`src/rtl/traffic_light_fsm_if.sv`:
```
// traffic_light_fsm_if: groups the intersection controller's I/O.
//   clk_1s   : 1 Hz square wave, asynchronous to clk
//   ped_req  : debounced pedestrian button level, synchronous to clk
//   ns_light : north-south {R,Y,G}, one-hot
//   ew_light : east-west {R,Y,G}, one-hot
//   phase    : current state encoding
//   remain   : seconds left in current phase
//   tick_1s  : one-cycle pulse per observed clk_1s rising edge
//   ped_ack  : one-cycle pulse when a pending pedestrian request is serviced
// Modports: slave = controller, master = whoever drives clk_1s/ped_req.
interface traffic_light_if;
  logic       clk_1s;
  logic       ped_req;
  logic [2:0] ns_light;
  logic [2:0] ew_light;
  logic [2:0] phase;
  logic [7:0] remain;
  logic       tick_1s;
  logic       ped_ack;

  modport slave (
    input  clk_1s, ped_req,
    output ns_light, ew_light, phase, remain, tick_1s, ped_ack
  );

  modport master (
    output clk_1s, ped_req,
    input  ns_light, ew_light, phase, remain, tick_1s, ped_ack
  );
endinterface

```
`src/rtl/traffic_light_fsm.sv`:
```
// traffic_light_fsm: two-way intersection controller.
// Synchronises the 1 Hz clk_1s into clk, turns each rising edge into a
// one-cycle tick, and steps a six-phase light sequence with a per-phase
// seconds countdown.
// Ports:
//   clk   : system clock
//   rst_n : asynchronous active-low reset
//   bus   : traffic_light_if.slave (clk_1s, ped_req in; lights, phase,
//           remain, tick_1s, ped_ack out)
// Optional feature: define TRAFFIC_PED_EN to enable the pedestrian request
// logic (a pending request shortens the current green to PED_MIN seconds).
// Without it ped_req is ignored and ped_ack is held 0.
module traffic_light_fsm #(
  parameter int GREEN_S  = 20,
  parameter int YELLOW_S = 3,
  parameter int ALLRED_S = 2,
  parameter int PED_MIN  = 5
) (
  input  logic            clk,
  input  logic            rst_n,
  traffic_light_if.slave  bus
);

  localparam logic [2:0] NS_G  = 3'd0;
  localparam logic [2:0] NS_Y  = 3'd1;
  localparam logic [2:0] RED_A = 3'd2;
  localparam logic [2:0] EW_G  = 3'd3;
  localparam logic [2:0] EW_Y  = 3'd4;
  localparam logic [2:0] RED_B = 3'd5;

  localparam logic [2:0] L_RED = 3'b100;
  localparam logic [2:0] L_YEL = 3'b010;
  localparam logic [2:0] L_GRN = 3'b001;

  localparam logic [7:0] GREEN_L  = 8'(GREEN_S);
  localparam logic [7:0] YELLOW_L = 8'(YELLOW_S);
  localparam logic [7:0] ALLRED_L = 8'(ALLRED_S);

  function automatic logic [7:0] dur(input logic [2:0] s);
    case (s)
      NS_Y, EW_Y:   dur = YELLOW_L;
      RED_A, RED_B: dur = ALLRED_L;
      default:      dur = GREEN_L;
    endcase
  endfunction

  function automatic logic [2:0] succ(input logic [2:0] s);
    case (s)
      NS_G:    succ = NS_Y;
      NS_Y:    succ = RED_A;
      RED_A:   succ = EW_G;
      EW_G:    succ = EW_Y;
      EW_Y:    succ = RED_B;
      default: succ = NS_G;
    endcase
  endfunction

  // ---------------------------------------------------------------- tick path
  logic       s1_q, s2_q, prev_q, armed_q;
  // vld_pipe_q marks when s1/s2 hold real samples rather than reset values;
  // without it a clk_1s held high through reset release would arm on the
  // reset-zero in s2 and fire a spurious tick.
  logic [1:0] vld_pipe_q;
  logic       tick;

  always_ff @(posedge clk or negedge rst_n) begin
    if (!rst_n) begin
      s1_q       <= 1'b0;
      s2_q       <= 1'b0;
      prev_q     <= 1'b0;
      armed_q    <= 1'b0;
      vld_pipe_q <= 2'b00;
    end else begin
      s1_q       <= bus.clk_1s;
      s2_q       <= s1_q;
      prev_q     <= s2_q;
      vld_pipe_q <= {vld_pipe_q[0], 1'b1};
      if (vld_pipe_q[1] && !s2_q) armed_q <= 1'b1;
    end
  end

  assign tick = s2_q & ~prev_q & armed_q;

  // ---------------------------------------------------------------- FSM
  logic [2:0] state_q, state_d;
  logic [7:0] remain_q, remain_d;
  logic [2:0] ns_q, ns_d, ew_q, ew_d;
  logic       ack_q, ack_d;
  logic       is_green;

  assign is_green = (state_q == NS_G) || (state_q == EW_G);

`ifdef TRAFFIC_PED_EN
  localparam logic [7:0] PED_THR = 8'(PED_MIN + 1);
  localparam logic [7:0] PED_L   = 8'(PED_MIN);
  logic pend_q, pend_clr, shorten;

  assign shorten = tick && is_green && pend_q && (remain_q > PED_THR);

  // A request arriving on the same clock as a clear keeps the flag set.
  always_ff @(posedge clk or negedge rst_n) begin
    if (!rst_n)            pend_q <= 1'b0;
    else if (bus.ped_req)  pend_q <= 1'b1;
    else if (pend_clr)     pend_q <= 1'b0;
  end
`else
  logic unused_ped_req;
  assign unused_ped_req = bus.ped_req;
`endif

  // State register (lights and ack are registered alongside so they change
  // on the same edge as phase/remain).
  always_ff @(posedge clk or negedge rst_n) begin
    if (!rst_n) begin
      state_q  <= NS_G;
      remain_q <= GREEN_L;
      ns_q     <= L_GRN;
      ew_q     <= L_RED;
      ack_q    <= 1'b0;
    end else begin
      state_q  <= state_d;
      remain_q <= remain_d;
      ns_q     <= ns_d;
      ew_q     <= ew_d;
      ack_q    <= ack_d;
    end
  end

  // Next-state logic
  always_comb begin
    state_d  = state_q;
    remain_d = remain_q;
    ack_d    = 1'b0;
`ifdef TRAFFIC_PED_EN
    pend_clr = 1'b0;
`endif
    if (state_q > RED_B) begin
      // Unreachable encodings recover without waiting for a tick.
      state_d  = NS_G;
      remain_d = GREEN_L;
`ifdef TRAFFIC_PED_EN
    end else if (shorten) begin
      remain_d = PED_L;
      pend_clr = 1'b1;
      ack_d    = 1'b1;
`endif
    end else if (tick) begin
      if (remain_q == 8'd1) begin
        state_d  = succ(state_q);
        remain_d = dur(succ(state_q));
`ifdef TRAFFIC_PED_EN
        // A request too late to shorten is serviced as the green ends.
        if (is_green && pend_q) begin
          pend_clr = 1'b1;
          ack_d    = 1'b1;
        end
`endif
      end else begin
        remain_d = remain_q - 8'd1;
      end
    end
  end

  // Output logic: lights decoded from the next state, then registered.
  always_comb begin
    ns_d = L_RED;
    ew_d = L_RED;
    case (state_d)
      NS_G:    ns_d = L_GRN;
      NS_Y:    ns_d = L_YEL;
      EW_G:    ew_d = L_GRN;
      EW_Y:    ew_d = L_YEL;
      default: ;
    endcase
  end

  assign bus.ns_light = ns_q;
  assign bus.ew_light = ew_q;
  assign bus.phase    = state_q;
  assign bus.remain   = remain_q;
  assign bus.tick_1s  = tick;
  assign bus.ped_ack  = ack_q;

endmodule

```
`src/flat_wrapper.sv`:
```
// flat-port wrapper written by rule: the top's interface ports become plain ports
module traffic_light_fsm_flat 
#(
  parameter int GREEN_S  = 20,
  parameter int YELLOW_S = 3,
  parameter int ALLRED_S = 2,
  parameter int PED_MIN  = 5
)
  (clk, rst_n, bus_clk_1s, bus_ped_req, bus_ns_light, bus_ew_light, bus_phase, bus_remain, bus_tick_1s, bus_ped_ack);
  traffic_light_if bus_i ();
  input  logic clk;
  input  logic rst_n;
  input wire logic [$bits(bus_i.clk_1s)-1:0] bus_clk_1s;
  input wire logic [$bits(bus_i.ped_req)-1:0] bus_ped_req;
  output wire logic [$bits(bus_i.ns_light)-1:0] bus_ns_light;
  output wire logic [$bits(bus_i.ew_light)-1:0] bus_ew_light;
  output wire logic [$bits(bus_i.phase)-1:0] bus_phase;
  output wire logic [$bits(bus_i.remain)-1:0] bus_remain;
  output wire logic [$bits(bus_i.tick_1s)-1:0] bus_tick_1s;
  output wire logic [$bits(bus_i.ped_ack)-1:0] bus_ped_ack;
  assign bus_i.clk_1s = bus_clk_1s;
  assign bus_i.ped_req = bus_ped_req;
  assign bus_ns_light = bus_i.ns_light;
  assign bus_ew_light = bus_i.ew_light;
  assign bus_phase = bus_i.phase;
  assign bus_remain = bus_i.remain;
  assign bus_tick_1s = bus_i.tick_1s;
  assign bus_ped_ack = bus_i.ped_ack;
  traffic_light_fsm #(.GREEN_S(GREEN_S), .YELLOW_S(YELLOW_S), .ALLRED_S(ALLRED_S), .PED_MIN(PED_MIN)) u_core (.clk(clk), .rst_n(rst_n), .bus(bus_i));
endmodule
```
`config.mk`:
```
export PLATFORM = ihp-sg13g2
export DESIGN_NAME = traffic_light_fsm_flat
export DESIGN_NICKNAME = d
export VERILOG_FILES = /design/src/rtl/traffic_light_fsm_if.sv /design/src/rtl/traffic_light_fsm.sv /design/src/flat_wrapper.sv
export SDC_FILE = /design/constraint.sdc
export NUM_CORES = 1
export LEC_CHECK = 0
export ABC_AREA = 1
export ABC_CLOCK_PERIOD_IN_PS = 1100
export BUFFER_PORTS_ARGS = -buffer_cell sg13g2_buf_1
export CAP_MARGIN = 20
export CORE_AREA = 24 24 87 90
export CTS_BUF_LIST = sg13g2_buf_16
export CTS_CLUSTER_SIZE = 7
export DETAILED_ROUTE_END_ITERATION = 7
export DIE_AREA = 0 0 111 114
export GPL_TIMING_DRIVEN = 1
export PLACE_DENSITY = 0.77
export RECOVER_POWER = 100
export SYNTH_ARGS = -nofsm -noshare
export SYNTH_HDL_FRONTEND = slang
export SYNTH_SLANG_ARGS = --single-unit
```
`constraint.sdc`:
```
create_clock -name clk -period 1.1 [get_ports clk]
set_input_delay 0.33 -clock clk [delete_from_list [all_inputs] [get_ports clk]]
set_output_delay 0.33 -clock clk [all_outputs]
set_load 0.05 [all_outputs]
```
==> run summary <==
Avg WL per Cell - 21.7 um
mux share of post-synthesis cell area - 0%
Post-Route WL - 3790 um
Total GRT Usage - 4.21%
max-fanout violation count - 0
WL Metal4 - 54 um
drt via density - 5.26
# hold bufs at CTS - 0
I/O Buffers - 20
CP max-delay cell - dfrbpq_2
Metal2 Wirelength - 2160 um
RSZ-0062 raised after global routing - true
clk sinks - 23
Fin Clk Skew - 1.71 ps
DPL Wire Length - 2680 um
Top Ports - 23
crit path cell chain - nor2_2, inv_1, nor2_2, nand3_1, buf_1, nor2_2, nor2b_2, nand2_1, nand2_1, nor2_2, nor2b_1
Tmin final - 1100 ps
top-count cell post-synth - dfrbpq_1
Initial DRT Pass Iterations - 4
Routed Antenna Nets - 0
DIE HEIGHT - 114 um
post-synth top area share - 59.0%
CTS tree - done
syn_nets - 127
row cnt - 16
Leak - 97.6 nW
largest family of logic cells by synthesized area - simple AND/OR/NAND/NOR gates
share of layout cells above drive strength 1 - 22.9%
most used cell, CP - nor2_2
Core ar. - 0.00380 mm^2
cell area power density - 1330 mW/mm^2
die width - 111 um
Final Instance Area - 0.00255 mm^2
Syn. warnings - 1
Placement Cell Area - 0.00213 mm^2
max frequency - 0.911 GHz
Relative slew margins - 90.8%
Yosys reg bits - 23
fraction of the mapped netlist area in compound gates - 8.17%
tap cells - 0
vias in the first global route - 869
Netlist cell types - 19
total die area - 0.0127 mm^2
CTS buffer count - 5
simple-gate share of the synthesized area - 25.7%
critical-path maximum fanout - 3
synthesized area - 0.00191 mm^2
DRC - 0
gpl congestion - 0.494
register area share after synthesis - 59.0%
first-pass GRT wire length - 5530 um
Crit Path Class - reg -> reg
MaxCap Viol Count - 0
commonest cells in the netlist - 23 x dfrbpq_1, 22 x nand2_1, 21 x inv_1
NumNets Final - 178
Synth area leader - dfrbpq_1
largest net degree at the start of global routing - 9
Crit. End Element - flip-flop
Bufs and invs on worst path - 2
worst skew pair latency - 130 ps
DR WL Metal3 - 1580 um
initial antenna violation count - 0
Reg clk slew, reported paths - 20 ps
status - completed
period utilisation layout - 99.8%
H-tree depth - 2
Arr. time, crit path - 1120 ps
hold crit path type - reg -> reg
clk buf depth - 2
clock root buffer - buf_16
Final Setup Violations - 0
post-synthesis xor/xnor area fraction - 0%
Hold Vio Cnt, Final - 0
largest cells by area after synthesis - dfrbpq_1 59%, nand2_1 8.4%, inv_1 6.0%
Initial Utilization - 50.2%
Worst setup SP type - flip-flop
Crit path max-delay family - simple AND/OR/NAND/NOR gates
1st-iter DRT viols - 53
ANT cells - 0
Primary FF master, synth - dfrbpq_1
syn avg cell area - 15.5 um^2
peak supply drop - 8960 uV
worst slew pin tran - 231 ps
grt ovf - 0
Pins Over Slew Limit - 0
layout overhead on the synthesized area - 33.7%
post-layout util - 67.2%
Cells after Synth - 123
slowest stage delay, CP - 190 ps
worst path required time - 1120 ps
via count - 920
-- final timing paths --
kind | start | to | slack, ps | cells after the start
setup / recovery | u_core.bus.remain[6] | u_core.bus.ns_light[2] | 2 | 11
hold / removal | u_core.s1_q | u_core.s2_q | 190 | 0
setup reg to reg | u_core.bus.remain[6] | u_core.bus.ns_light[2] | 2 | 11
hold reg to reg | u_core.s1_q | u_core.s2_q | 190 | 0
max in group asynchronous | rst_n | u_core.bus.remain[3] | 410 | 2
min in group asynchronous | rst_n | u_core.bus.phase[1] | 490 | 1
-- layer usage --
metal | share of wire (%) | vias up | track usage, %
Metal5 | 0 | - | 0
Metal4 | 1.4 | 0 | 0
Metal3 | 42 | 10 | 6.34
Metal2 | 57 | 412 | 11.1
Metal1 | - | 498 | -
-- cell usage in the layout, fill, tap and decap left out, drive strengths merged --
cell type / netlist / layout
nand2: 24 / 24
nand2b: 1 / 1
nor3: 2 / 2
nand3b: 1 / 1
nand3: 10 / 10
a21o: 1 / 1
tielo: 1 / 1
nor2b: 5 / 5
inv: 21 / 24
tiehi: 1 / 1
a22oi: 1 / 1
dfrbpq: 23 / 23
nor2: 17 / 17
buf: 1 / 50
a21oi: 9 / 9
o21ai: 5 / 5
-- sequential cells by signal (all words and copies together), names as in the netlist --
name                 flops
u_core.armed_q           1
u_core.bus.ew_light      3
u_core.bus.ns_light      3
u_core.bus.phase         3
u_core.bus.remain        8
u_core.prev_q            1
u_core.s1_q              1
u_core.s2_q              1
u_core.vld_pipe_q        2
-- through the flow --
stage          total power, mW  hold slack [ps]  setup TNS [ps]  setup slack (ps)  std cells
2_1_floorplan             2.10              184          -0.992            -0.992        123
3_3_place_gp              2.29              185               0              51.9        151
5_1_grt                   3.55              192            -623              -104        175
3_5_place_dp              2.33              184           -63.9             -42.7        151
4_1_cts                   3.29              188               0             0.894        160
6_report                  3.40              190               0              2.14        175
-- repair_timing --
action | in CTS | in global routing
setup buffers | 1 | 15
endpoints found under the setup margin | 5 | 9
hold endpoints to repair | 0 | 0
cloned | 0 | 0
pin swaps | 0 | 17
gates resized for setup | 4 | 19
-- final cells by class --
| type | instances | area, um^2 |
|---|---|---|
| tie cells | 2 | 14.5 |
| inverters | 21 | 123 |
| fillers | 179 | 1250 |
| clock inverters | 3 | 16.3 |
| repair buffers | 45 | 330 |
| multi-input cells | 76 | 699 |
| flip-flops and latches | 23 | 1140 |
| clock buffers | 5 | 227 |
-- where the power goes --
part / internal, mW / total, mW / switching, mW
Combinational: 0.284 / 0.946 / 0.662
Sequential: 1.41 / 1.53 / 0.113
Clock: 0.670 / 0.933 / 0.263
-- cell families (layout without fill, tap and decap cells) --
family,after synthesis,after routing
DFF,23,23
AOI/OAI and AO/OA,16,16
buffers and inverters,22,74
and+or+nand+nor,60,60
other,2,2
Note: power is estimated with default switching activity, not from simulation.
